### src/rtl/veda_fp_writeback.sv
// veda_fp_writeback: fetches two single-precision operands from a VEDA memory
// port, hands them to an external combinational fp_adder and writes the sum
// back to a third VEDA address. One operation takes seven cycles.
module veda_fp_writeback #(
    parameter int ADDR_W = 5,
    parameter int DATA_W = 32
) (
    input  logic              clk,
    input  logic              reset,
    input  logic              start,
    input  logic [ADDR_W-1:0] addr_a,
    input  logic [ADDR_W-1:0] addr_b,
    input  logic [ADDR_W-1:0] addr_r,
    output logic              busy,
    output logic              done,
    output logic [DATA_W-1:0] result,
    output logic              mem_mode,
    output logic              mem_we,
    output logic [ADDR_W-1:0] mem_addr,
    output logic [DATA_W-1:0] mem_wdata,
    input  logic [DATA_W-1:0] mem_rdata,
    output logic [DATA_W-1:0] add_a,
    output logic [DATA_W-1:0] add_b,
    input  logic [DATA_W-1:0] add_sum
);

    typedef enum logic [2:0] {
        S_IDLE,
        S_RD_A,
        S_RD_B,
        S_CAP_B,
        S_ADD,
        S_WRITE,
        S_DONE
    } state_t;

    state_t            r_state;
    logic [ADDR_W-1:0] r_lat_a;
    logic [ADDR_W-1:0] r_lat_b;
    logic [ADDR_W-1:0] r_lat_r;
    logic [DATA_W-1:0] r_sum;

    // Sequencer: every output is loaded on the edge that enters the state it
    // belongs to, so each output is a pure register with no path from start.
    always_ff @(posedge clk) begin
        if (reset) begin
            r_state   <= S_IDLE;
            r_lat_a   <= '0;
            r_lat_b   <= '0;
            r_lat_r   <= '0;
            r_sum     <= '0;
            busy      <= 1'b0;
            done      <= 1'b0;
            result    <= '0;
            mem_mode  <= 1'b1;
            mem_we    <= 1'b0;
            mem_addr  <= '0;
            mem_wdata <= '0;
            add_a     <= '0;
            add_b     <= '0;
        end else begin
            // NOTE: non-blocking everywhere here; the pulse defaults below are
            // overridden by the one state that raises them, without ordering races.
            done   <= 1'b0;
            mem_we <= 1'b0;
            case (r_state)
                S_IDLE: begin
                    if (start) begin
                        r_lat_a  <= addr_a;
                        r_lat_b  <= addr_b;
                        r_lat_r  <= addr_r;
                        busy     <= 1'b1;
                        mem_mode <= 1'b1;
                        mem_addr <= addr_a;
                        r_state  <= S_RD_A;
                    end
                end
                S_RD_A: begin
                    mem_addr <= r_lat_b;
                    r_state  <= S_RD_B;
                end
                S_RD_B: begin
                    // Read data for A arrives one cycle after its address.
                    add_a   <= mem_rdata;
                    r_state <= S_CAP_B;
                end
                S_CAP_B: begin
                    add_b   <= mem_rdata;
                    r_state <= S_ADD;
                end
                S_ADD: begin
                    // Sum is taken verbatim; special encodings pass untouched.
                    r_sum     <= add_sum;
                    mem_wdata <= add_sum;
                    mem_mode  <= 1'b0;
                    mem_we    <= 1'b1;
                    mem_addr  <= r_lat_r;
                    r_state   <= S_WRITE;
                end
                S_WRITE: begin
                    done     <= 1'b1;
                    result   <= r_sum;
                    mem_mode <= 1'b1;
                    mem_addr <= '0;
                    r_state  <= S_DONE;
                end
                S_DONE: begin
                    busy    <= 1'b0;
                    r_state <= S_IDLE;
                end
                default: begin
                    busy     <= 1'b0;
                    mem_mode <= 1'b1;
                    mem_addr <= '0;
                    r_state  <= S_IDLE;
                end
            endcase
        end
    end

endmodule

### config.mk
export PLATFORM = ihp-sg13g2
export DESIGN_NAME = veda_fp_writeback
export DESIGN_NICKNAME = d
export VERILOG_FILES = /design/src/rtl/veda_fp_writeback.sv
export SDC_FILE = /design/constraint.sdc
export NUM_CORES = 1
export LEC_CHECK = 0
export ABC_AREA = 1
export CORE_UTILIZATION = 60
export CTS_CLUSTER_DIAMETER = 60
export CTS_CLUSTER_SIZE = 8
export DETAILED_ROUTE_END_ITERATION = 6
export DONT_BUFFER_PORTS = 1
export MAX_ROUTING_LAYER = Metal4
export PLACE_DENSITY = 0.86
export SYNTH_ARGS = -nofsm -noshare
export SYNTH_HDL_FRONTEND = slang
export SYNTH_SLANG_ARGS = --single-unit
export TNS_END_PERCENT = 20
### constraint.sdc
create_clock -name clk -period 2.27 [get_ports clk]
set_input_delay 0.1135 -clock clk [delete_from_list [all_inputs] [get_ports clk]]
set_output_delay 0.1135 -clock clk [all_outputs]
set_load 0.05 [all_outputs]
# Word-level counts from Yosys, hierarchy flattened
# Index checks and enable logic that the tools add are counted.
# classes
eq_ne,7
n_mux,9
n_bitwise,3
n_reduce_logical,8
# ops
op,count
$pmux W5 S4,1
$pmux W3 S6,1
$eq A3 B3 Y1 const B,3
$reduce_and A2 Y1,4
$eq A3 B2 Y1 const B,2
$mux W5,1
$reduce_or A5 Y1,1
$reduce_or A4 Y1,1
$eq A3 B1 Y1 const B,1
$logic_not A3 Y1,1
$mux W1,3
$mux W3,1
$not A1 Y1,3
$pmux W1 S3,1
$reduce_or A3 Y1,1
$ne A2 B2 Y1 const B,1
$pmux W1 S2,1
# word_totals
regBits,150
inputBits,82
elab_cells,39

# Depth between registers and ports, before layout
# Gate-level depths: netlist of the first run.
# logic_depth
ltp_word,4
depth_mapped,8
ltp_nobuf,6

# Worst setup path before layout of the first run
# Ideal clock, no wire load.
# synth_timing
path_kind,register -> register
startpoint,register r_state[2]
endpoint,register result[2]
setup_ns,0.123
arrival_ns,0.805
required_ns,2.147
path_slack_ns,1.343
stages_incl_launch_ff,9
n_path_buf,2
path_cell_list,dfrbpq_1 -> inv_4 -> nor2_2 -> inv_4 -> nor2_2 -> buf_8 -> buf_8 -> o21ai_1 -> a21oi_2
# synth_between
elab_chain_cells,1
# synth_rtl
item,line_no,rtl
from (decl),37,state_t r_state;
from (signal assigned),47,r_state <= S_IDLE;
from (signal assigned),75,r_state <= S_RD_A;
from (signal assigned),80,r_state <= S_RD_B;
$eq A3 B3 Y1,66,case (r_state)
to (signal assigned),102,result <= r_sum;
to (decl),16,"output logic [DATA_W-1:0] result,"
# Every way passes these cells.
# A chain may end at the register's enable or synchronous reset.

# Worst setup path in the final report of the first run
# layout_timing
startpoint,register r_state[2]
endpoint,register result[29]
# The elaborated chain is that of the path after synthesis.

==> key figures, run 1 <==
Run status
  • Outcome: finished with violations
  • Failing checks: max-fanout violations

Drt
  • Routed wl Metal4: 3.06 mm
  • Wire length on Metal2: 17.6 mm
  • Via density: 6.31
  • DR iter-0 viols: 578
  • Detailed-route via count: 6083
  • Average wire per cell in the routed design: 33.4 um
  • Number of iterations in the first detailed-routing pass: 5
  • Metal3 wire length: 11.5 mm
  • Remaining DRCs: 0
  • Post-detailed-route count of antenna-violating nets: 0
  • Detailed Route WL: 32.2 mm

Synthesis
  • Share of the yosys chip area belonging to registers: 0.622
  • Netlist Area Pre-Place: 0.0118 mm^2
  • Post-synth cell types: 22
  • Mean instance size in the synthesized netlist: 18.0 um^2
  • Top cell type's share of synthesized area: 0.622
  • Cell type with the highest aggregate area in the netlist: dfrbpq_1
  • Yosys Warn Count: 1
  • Number of synthesized register bits: 150
  • Post-Syn Instances: 656
  • Dominant cells by area after synthesis: dfrbpq_1 62%, o21ai_1 9.9%, a21oi_1 9.4%

Clocking
  • CTS tree: built
  • # Post-CTS Setup Buffers: 0
  • CTS H-tree lvls: 5
  • CTS Buf Count: 49
  • Number of instances resized during post-cts repair: 0
  • Clock Root Buffer: buf_8
  • Bufs on Longest Clock Path: 3
  • Post-CTS Hold Buffers: 81
  • Clock input transition at the sequential cells of the worst setup and hold paths: 0.03 ns
  • Latest clock arrival within the worst-skew pair: 0.37 ns
  • Total number of clock tree sinks: 150

Power
  • Comb power frac: 0.060
  • Power density over the cells: 491 mW/mm^2
  • Peak VDD IR: 3.88 mV
  • Reported leakage power: 361 nW
  • Sw frac: 0.206
  • Internal cell power: 6.08 mW
  • Clock Power Share: 0.404
  • Net load switching power: 1.57 mW
  • Fraction of power consumed by sequential logic: 0.535

Placement
  • Cell total after placement: 822
  • Post-Place Worst Slack: 0.848 ns
  • Placed wire-length estimate after detailed placement: 19.6 mm
  • Port bufs: 0
  • Routability cong.: 0.688

Setup path
  • Worst reg2reg path depth: 9
  • Class of the most critical setup path: flop to flop
  • Type of element capturing the critical path: flop
  • Capture point of the critical path: result[29]
  • Required time at the worst-slack endpoint: 2.50 ns
  • Endpoint of the most critical register-to-register path: result[29]
  • Biggest fanout along the worst timing path: 8
  • CP startpoint: r_state[2]
  • Flop-to-flop setup slack: 0.72 ns
  • Startpoint of the lowest-slack register-to-register path: r_state[2]
  • Setup crit start kind: flop
  • CP Data Arrival Time: 1.78 ns

Global route
  • Overall fraction of global-route tracks in use: 0.192
  • Number of global-route vias before repair: 5767
  • Metal3 demand-to-capacity share in global routing: 0.169
  • Metal4 usage: 0.0157
  • Overflow left after global routing: 0
  • Global-route wire length before repair: 47.0 mm
  • Initial antenna violation count: 0
  • GRT Metal2 Usage: 0.397
  • Grt peak-use layer: Metal2
  • Pin count of the biggest net entering global routing: 17

STA
  • Worst-case hold slack: 0.00782 ns
  • Worst rel slew slack: 0.846
  • Clock Skew: 0.00745 ns
  • Sum of negative setup slack: 0 ns
  • Number of endpoints with negative hold slack in the final report: 0
  • # setup viols final: 0
  • Transition time of the tightest slew-check pin: 0.386 ns
  • Number of slew-limit violations in the final report: 0
  • RSZ-0062 raised after global routing: no
  • Portion of the clock cycle consumed by the worst path in the final layout: 0.682
  • Slack of the critical path: 0.721 ns
  • Maximum achievable frequency: 646 MHz
  • Final Critical Period: 1.55 ns
  • Max-fanout violation count: 1

Layout
  • Final core utilization: 0.819
  • Number of nets in the finished design: 1038
  • Layout fillers: 590
  • Share of layout cells above drive strength 1: 0.0726
  • Layout overhead on the synthesized area: 31.9%
  • Antenna diodes: 0
  • Most used cells in the layout excluding fill and tap cells: 150 x dfrbpq_1, 150 x tiehi, 129 x o21ai_1
  • Non-filler instance count after layout: 964

Floorplan
  • Floorplan die area: 0.0307 mm^2
  • Tap cells: 0
  • Floorplan row count: 36
  • Width of the chip: 175 um
  • Die boundary height: 175 um
  • Starting Density: 0.621
  • Number of I/O pins: 219
  • Standard cell core area: 0.0190 mm^2

Job
  • Max Cap Violations: 0

Hold path
  • Class of the tightest hold or removal check: input port to flop
  • Instance count along the most critical hold path: 4
## kinds of logic (layout without fill, tap and decap cells)
logic type | Yosys count | count (layout) | synth area share
compound gates | 261 | 261 | 0.205
buf+inv | 153 | 312 | 0.108
flops | 150 | 150 | 0.622
other cells | 1 | 150 | 0.000614
simple gates | 91 | 91 | 0.0642
## how the worst min path moves through the flow
| stage | slack [ns] | from | endpoint |
|---|---|---|---|
| finish | 0.008 | addr_a[4] | mem_addr[4] |
| global route | 0.002 | addr_a[4] | mem_addr[4] |
| detailed placement | 0.17 | reset | busy |
| CTS | 0.0007 | addr_a[4] | mem_addr[4] |
| global placement | 0.18 | reset | r_state[1] |
| floorplan | 0.24 | addr_b[2] | r_lat_b[2] |
## layer usage
| layer | share of wire | vias to the layer above |
|---|---|---|
| Metal2 | 0.55 | 2921 |
| Metal5 | 0 | - |
| Metal4 | 0.095 | 0 |
| Metal3 | 0.36 | 416 |
| Metal1 | - | 2746 |
## layout make-up
class / count / area, um^2 / share of cell area
clock buffer: 49 / 1500 / 0.0966
timing repair buffer: 149 / 1820 / 0.117
multi-input combinational: 352 / 3180 / 0.204
clock inverter: 10 / 54.4 / 0.00349
sequential: 150 / 7350 / 0.472
tie: 150 / 1090 / 0.0699
inverter: 104 / 586 / 0.0376
## Yosys cell counts (all sizes together)
master	count
dfrbpq	150
a21oi	131
o21ai	129
inv	104
buf	49
nor2	30
nand2	19
nor3	17
nand3	14
nand2b	6
nor2b	5
a221oi	1
tiehi	1
## registers in the layout, indices dropped and copies added, names as in the netlist
signal and count:
busy 1, mem_we 1, mem_mode 1, add_a 32
done 1, mem_addr 5, r_state 3, r_lat_r 5
result 32, r_lat_b 5, r_sum 32, add_b 32
## worst max-delay path, stage by stage (launching register included)
cell and delay [ns]:
dfrbpq_1 0.25, inv_4 0.08, nor2_2 0.13, inv_4 0.05, nor2_2 0.19, buf_2 0.21
buf_2 0.14, buf_1 0.17, o21ai_1 0.10, a21oi_1 0.10
## power by group through the flow
stage	sequential, mW	clock, mW	combinational [mW]
6_report	4.10	3.09	0.462
5_1_grt	4.11	3.22	0.505
4_1_cts	4.10	3.05	0.416
3_5_place_dp	4.12	0	0.302
3_3_place_gp	4.12	0	0.285
2_1_floorplan	4.08	0	0.268
## metrics by stage
step	power (mW)	cell area (um^2)
after floorplan	4.35	12900
after global placement	4.40	12700
after detailed placement	4.43	12700
after CTS	7.56	15600
after global routing	7.83	15600
final	7.65	15600
Power figures use the tool's default switching activity.
==> run 2, diff against run 1 <==
--- a/config.mk
+++ b/config.mk
@@ -6,13 +6,13 @@
 export NUM_CORES = 1
 export LEC_CHECK = 0
 export ABC_AREA = 1
-export CORE_UTILIZATION = 60
+export CORE_UTILIZATION = 55
 export CTS_CLUSTER_DIAMETER = 60
 export CTS_CLUSTER_SIZE = 8
 export DETAILED_ROUTE_END_ITERATION = 6
 export DONT_BUFFER_PORTS = 1
 export MAX_ROUTING_LAYER = Metal4
-export PLACE_DENSITY = 0.86
+export PLACE_DENSITY = 0.83
 export SYNTH_ARGS = -nofsm -noshare
 export SYNTH_HDL_FRONTEND = slang
 export SYNTH_SLANG_ARGS = --single-unit
==> constraint.sdc (replaced) <==
create_clock -name clk -period 1.3 [get_ports clk]
set_input_delay 0.065 -clock clk [delete_from_list [all_inputs] [get_ports clk]]
set_output_delay 0.065 -clock clk [all_outputs]
set_load 0.05 [all_outputs]
==> run 2 against run 1 <==
  * The flow still finishes with violations (max-fanout violations)
  * Utilization down 6.3 points
  * Die area grew 7.2%
  * Critical path depth down 3
  * Highest routed layer unchanged
  * Combinational power is 72% higher
  * Largest power group unchanged
  * Critical endpoint is now add_a[19]
  * Hold slack gained 0.20 ns
  * Global-route usage shrank 2.4 points
  * Largest cell class unchanged
  * Design area rose by 1.8%
==> key figures, run 2 (synthesized netlist as in run 1, its figures left out) <==
Run status
  • Outcome: finished with violations
  • Failing checks: max-fanout violations

STA
  • Sum of negative setup slack: 0 ns
  • Portion of the clock cycle consumed by the worst path in the final layout: 0.916
  • Number of endpoints with negative hold slack in the final report: 0
  • # setup viols final: 0
  • Clock Skew: 0.00846 ns
  • RSZ-0062 raised after global routing: no
  • Slack of the critical path: 0.110 ns
  • Final Critical Period: 1.19 ns
  • Transition time of the tightest slew-check pin: 0.282 ns
  • Worst-case hold slack: 0.209 ns
  • Number of slew-limit violations in the final report: 0
  • Max-fanout violation count: 1
  • Maximum achievable frequency: 840 MHz
  • Worst rel slew slack: 0.888

Clocking
  • Total number of clock tree sinks: 150
  • Clock input transition at the sequential cells of the worst setup and hold paths: 0.03 ns
  • Latest clock arrival within the worst-skew pair: 0.36 ns
  • CTS Buf Count: 49
  • CTS tree: built
  • Clock Root Buffer: buf_8
  • CTS H-tree lvls: 5
  • Bufs on Longest Clock Path: 3

Layout
  • Area taken by multi-input logic gates: 0.00318 mm^2
  • Antenna diodes: 0
  • Layout overhead on the synthesized area: 34.2%
  • Most used cells in the layout excluding fill and tap cells: 150 x dfrbpq_1, 150 x tiehi, 129 x o21ai_1
  • Number of nets in the finished design: 1055
  • Non-filler instance count after layout: 981
  • Combined flip-flop and latch cell area: 0.00735 mm^2
  • Post-route cell area: 0.0159 mm^2
  • Share of layout cells above drive strength 1: 0.0856
  • Final core utilization: 0.756
  • Layout fillers: 777

Setup path
  • Chain of cells forming the critical path: nor2_2 -> nand2_2 -> buf_1 -> buf_1 -> o21ai_1 -> a21oi_1
  • Class of the most critical setup path: flop to flop
  • Required time at the worst-slack endpoint: 1.53 ns
  • Setup crit start kind: flop
  • Worst reg2reg path depth: 6
  • Endpoint of the most critical register-to-register path: add_a[19]
  • Stage delay of the slowest cell on the critical path: 0.23 ns
  • Biggest fanout along the worst timing path: 7
  • CP Data Arrival Time: 1.43 ns
  • Most prevalent standard cell on the critical path: buf_1
  • Max stage delay cell, worst path: dfrbpq_1
  • Startpoint of the lowest-slack register-to-register path: r_state[2]
  • Type of element capturing the critical path: flop
  • Worst path buffer plus inverter count: 2
  • Worst path top cell family by delay: buffers and inverters
  • Flop-to-flop setup slack: 0.11 ns

Floorplan
  • Number of I/O pins: 219
  • Standard cell core area: 0.0210 mm^2
  • Starting Density: 0.564
  • Tap cells: 0
  • Floorplan row count: 38
  • Floorplan die area: 0.0330 mm^2
  • Width of the chip: 182 um
  • Die boundary height: 182 um

Placement
  • Post-Place Worst Slack: 0.124 ns
  • Routability cong.: 0.699
  • Cell total after placement: 838
  • Cell area reported after detailed placement: 0.0129 mm^2
  • Port bufs: 0
  • Placed wire-length estimate after detailed placement: 19.8 mm

Drt
  • Wire length on Metal2: 17.3 mm
  • DR iter-0 viols: 532
  • Average wire per cell in the routed design: 30.6 um
  • Routed wl Metal4: 1.57 mm
  • Remaining DRCs: 0
  • Detailed-route via count: 5843
  • Detailed Route WL: 30.0 mm
  • Via density: 5.96
  • Post-detailed-route count of antenna-violating nets: 0
  • Number of iterations in the first detailed-routing pass: 4
  • Metal3 wire length: 11.2 mm

Hold path
  • Class of the tightest hold or removal check: input port to flop
  • Startpoint of the most critical hold path: addr_b[0]
  • Endpoint with the worst hold slack: r_lat_b[0]
  • Instance count along the most critical hold path: 3

Power
  • Reported leakage power: 464 nW
  • Peak VDD IR: 13.0 mV
  • Power density over the cells: 837 mW/mm^2
  • Post-layout power: 13.3 mW

Global route
  • Pin count of the biggest net entering global routing: 17
  • Global-route wire length before repair: 45.1 mm
  • Overall fraction of global-route tracks in use: 0.167
  • Initial antenna violation count: 0
  • Number of global-route vias before repair: 5801
  • Overflow left after global routing: 0

Job
  • Max Cap Violations: 0
## run 2: how the worst max path moves through the flow
stage               startpoint  cells after the start         end
floorplan           r_state[2]                      8   result[2]
global placement    r_state[2]                      8   result[8]
detailed placement  r_state[2]                      8  result[13]
CTS                 r_state[2]                      8  result[13]
global route        r_state[2]                      8  result[13]
finish              r_state[2]                      6   add_a[19]
## run 2: layout make-up
| class | count | area share |
|---|---|---|
| Clock buffer | 49 | 0.0949 |
| Sequential cell | 150 | 0.464 |
| Inverter | 104 | 0.0370 |
| Tie cell | 150 | 0.0687 |
| Clock inverter | 10 | 0.00343 |
| Multi-Input combinational cell | 352 | 0.200 |
| Timing Repair Buffer | 166 | 0.132 |
## run 2: tightest hold or removal path, stage by stage
cell and delay [ns]:
dlygate4sd3_1 0.36, nor2_1 0.07, nor3_1 0.04
## run 2: where the power goes
group	internal [mW]	total [mW]	switching [mW]
Sequential	6.62	7.15	0.526
Clock	3.67	5.33	1.66
Combinational	0.327	0.796	0.469
Total	10.6	13.3	2.66
## run 2: routing by layer
metal   part of all wire  GRT usage
Metal2              0.58      0.340
Metal3              0.37      0.157
Metal4             0.052    0.00872
Metal5                 0          -
## run 2: repair_timing
action	CTS	global route
gates resized for setup	0	1
hold endpoints to repair	117	1
setup buffers	0	0
hold buffers	81	1
endpoints found under the setup margin	0	1
==> run 3, diff against run 2 <==
--- a/config.mk
+++ b/config.mk
@@ -6,6 +6,7 @@
 export NUM_CORES = 1
 export LEC_CHECK = 0
 export ABC_AREA = 1
+export CORE_MARGIN = 24
 export CORE_UTILIZATION = 55
 export CTS_CLUSTER_DIAMETER = 60
 export CTS_CLUSTER_SIZE = 8
==> run 3 against run 2 <==
  * The flow still finishes with violations (max-fanout violations)
  * Critical endpoint is now r_sum[21]
  * Highest routed layer unchanged
  * Clock power shrank 1%
  * Die area is 15% higher
  * Combinational power shrank 2%
  * Hold slack got worse by 0.00065 ns
  * Maximum frequency fell by 4.7%
  * First-iteration DRC count decreased by 16%
  * Sequential cell count unchanged
  * Non-clock buffer count is 2 lower
  * Utilization decreased by 0.67 points
  * Largest cell class unchanged
==> key figures, run 3 (synthesized netlist as in run 1, its figures left out) <==
Setup path
  • Setup crit start kind: input port
  • Required time at the worst-slack endpoint: 1.53 ns
  • Chain of cells forming the critical path: dlygate4sd3_1 -> buf_1 -> buf_2 -> inv_2 -> buf_1 -> buf_2 -> o21ai_1 -> a21oi_1
  • Type of element capturing the critical path: flop
  • CP Data Arrival Time: 1.48 ns
  • Stage delay of the slowest cell on the critical path: 0.36 ns
  • Class of the most critical setup path: input port to flop
  • Max stage delay cell, worst path: dlygate4sd3_1
  • Biggest fanout along the worst timing path: 8

Global route
  • Global-route wire length before repair: 44.3 mm
  • Overflow left after global routing: 0
  • Pin count of the biggest net entering global routing: 17
  • Overall fraction of global-route tracks in use: 0.144
  • Number of global-route vias before repair: 5573
  • Initial antenna violation count: 0

Clocking
  • CTS Buf Count: 49
  • Bufs on Longest Clock Path: 3
  • Latest clock arrival within the worst-skew pair: 0.37 ns
  • Clock Root Buffer: buf_8
  • Total number of clock tree sinks: 150
  • CTS tree: built
  • Clock input transition at the sequential cells of the worst setup and hold paths: 0.03 ns
  • CTS H-tree lvls: 5

Drt
  • Via density: 5.85
  • Detailed-route via count: 5731
  • Average wire per cell in the routed design: 30.8 um
  • Metal3 wire length: 11.6 mm
  • Number of iterations in the first detailed-routing pass: 5
  • DR iter-0 viols: 445
  • Detailed Route WL: 30.2 mm
  • Remaining DRCs: 0
  • Highest metal layer with signal wires: Metal4
  • Routed wl Metal4: 1.37 mm
  • Wire length on Metal2: 17.1 mm
  • Post-detailed-route count of antenna-violating nets: 0

Floorplan
  • Starting Density: 0.562
  • Die boundary height: 195 um
  • Tap cells: 0
  • Width of the chip: 195 um
  • Standard cell core area: 0.0210 mm^2
  • Floorplan row count: 38
  • Floorplan die area: 0.0378 mm^2
  • Number of I/O pins: 219

Layout
  • Share of layout cells above drive strength 1: 0.0930
  • Layout overhead on the synthesized area: 33.5%
  • Layout fillers: 805
  • Combined flip-flop and latch cell area: 0.00735 mm^2
  • Number of nets in the finished design: 1053
  • Most used cells in the layout excluding fill and tap cells: 150 x dfrbpq_1, 150 x tiehi, 129 x o21ai_1
  • Antenna diodes: 0
  • Final core utilization: 0.750
  • Area taken by multi-input logic gates: 0.00318 mm^2

STA
  • Worst rel slew slack: 0.884
  • # setup viols final: 0
  • Transition time of the tightest slew-check pin: 0.291 ns
  • Number of endpoints with negative hold slack in the final report: 0
  • Final Critical Period: 1.25 ns
  • Clock Skew: 0.00760 ns
  • Sum of negative setup slack: 0 ns
  • Maximum achievable frequency: 800 MHz
  • Portion of the clock cycle consumed by the worst path in the final layout: 0.961
  • Number of slew-limit violations in the final report: 0
  • Max-fanout violation count: 1
  • RSZ-0062 raised after global routing: no

Placement
  • Port bufs: 0
  • Placed wire-length estimate after detailed placement: 20.3 mm
  • Routability cong.: 0.676

Hold path
  • Class of the tightest hold or removal check: input port to flop

Power
  • Reported leakage power: 466 nW
  • Peak VDD IR: 8.57 mV
  • Power density over the cells: 838 mW/mm^2
  • Net load switching power: 2.59 mW
  • Comb power frac: 0.059
  • Sw frac: 0.196
  • Fraction of power consumed by sequential logic: 0.542
  • Internal cell power: 10.6 mW
  • Clock Power Share: 0.399

Run status
  • Failing checks: max-fanout violations
  • Outcome: finished with violations

Job
  • Max Cap Violations: 0
-- run 3: changes by cell type in the layout (fill, tap and decap cells not counted), sizes merged --
| cell | previous run | this run |
|---|---|---|
| dlygate4sd3 | 82 | 81 |
| buf | 133 | 132 |
-- run 3: repair_timing --
action / CTS / global route
setup buffers: 0 / 0
gates resized for setup: 0 / 7
hold buffers: 81 / 0
endpoints found under the setup margin: 0 / 72
endpoints found under the hold margin: 119 / 0
-- run 3: path summary, 6_finish.rpt --
path | depth (start not counted) | start | slack, ns | to
worst min-delay path | 3 | addr_b[0] | 0.21 | r_lat_b[0]
worst max register to register | 7 | r_state[2] | 0.08 | r_sum[21]
worst max-delay path | 8 | reset | 0.05 | r_sum[21]
worst min register to register | 2 | r_lat_b[4] | 0.31 | r_lat_b[4]
-- run 3: critical path: cells and delay by family --
kind                   cells  cell delay [ns]
AO/OA/AOI/OAI              2             0.20
buffers and inverters      6             1.21
-- run 3: through the flow --
step | hold WS [ns] | worst slack, ns | cell area [um^2] | power [mW] | instances
final | 0.208 | 0.0505 | 15800 | 13.2 | 979
after global routing | 0.184 | 0.0112 | 15800 | 13.6 | 979
after CTS | 0.180 | 0.0235 | 15700 | 13.2 | 977
after detailed placement | 0.128 | 0.0990 | 12900 | 7.76 | 837
after global placement | 0.125 | 0.150 | 12900 | 7.73 | 837
after floorplan | 0.188 | 0.373 | 12900 | 7.59 | 805
-- run 3: layout make-up --
class / instances / area share
clock buffers: 49 / 0.0954
multi-input cells: 352 / 0.201
inverters: 104 / 0.0373
clock inverters: 10 / 0.00345
tie cells: 150 / 0.0691
repair buffers: 164 / 0.127
flip-flops and latches: 150 / 0.466
-- run 3: per-layer routing --
layer   vias to the layer above  global-route usage
Metal1                     2782                   -
Metal2                     2728               0.290
Metal3                      221               0.141
Metal4                        0             0.00298
Metal5                        -                   -
-- run 3: power by group through the flow --
stage	combinational, mW	sequential [mW]	clock, mW
floorplan	0.467	7.12	0
global placement	0.530	7.20	0
detailed placement	0.553	7.21	0
CTS	0.736	7.16	5.29
global route	0.863	7.18	5.55
finish	0.784	7.15	5.27
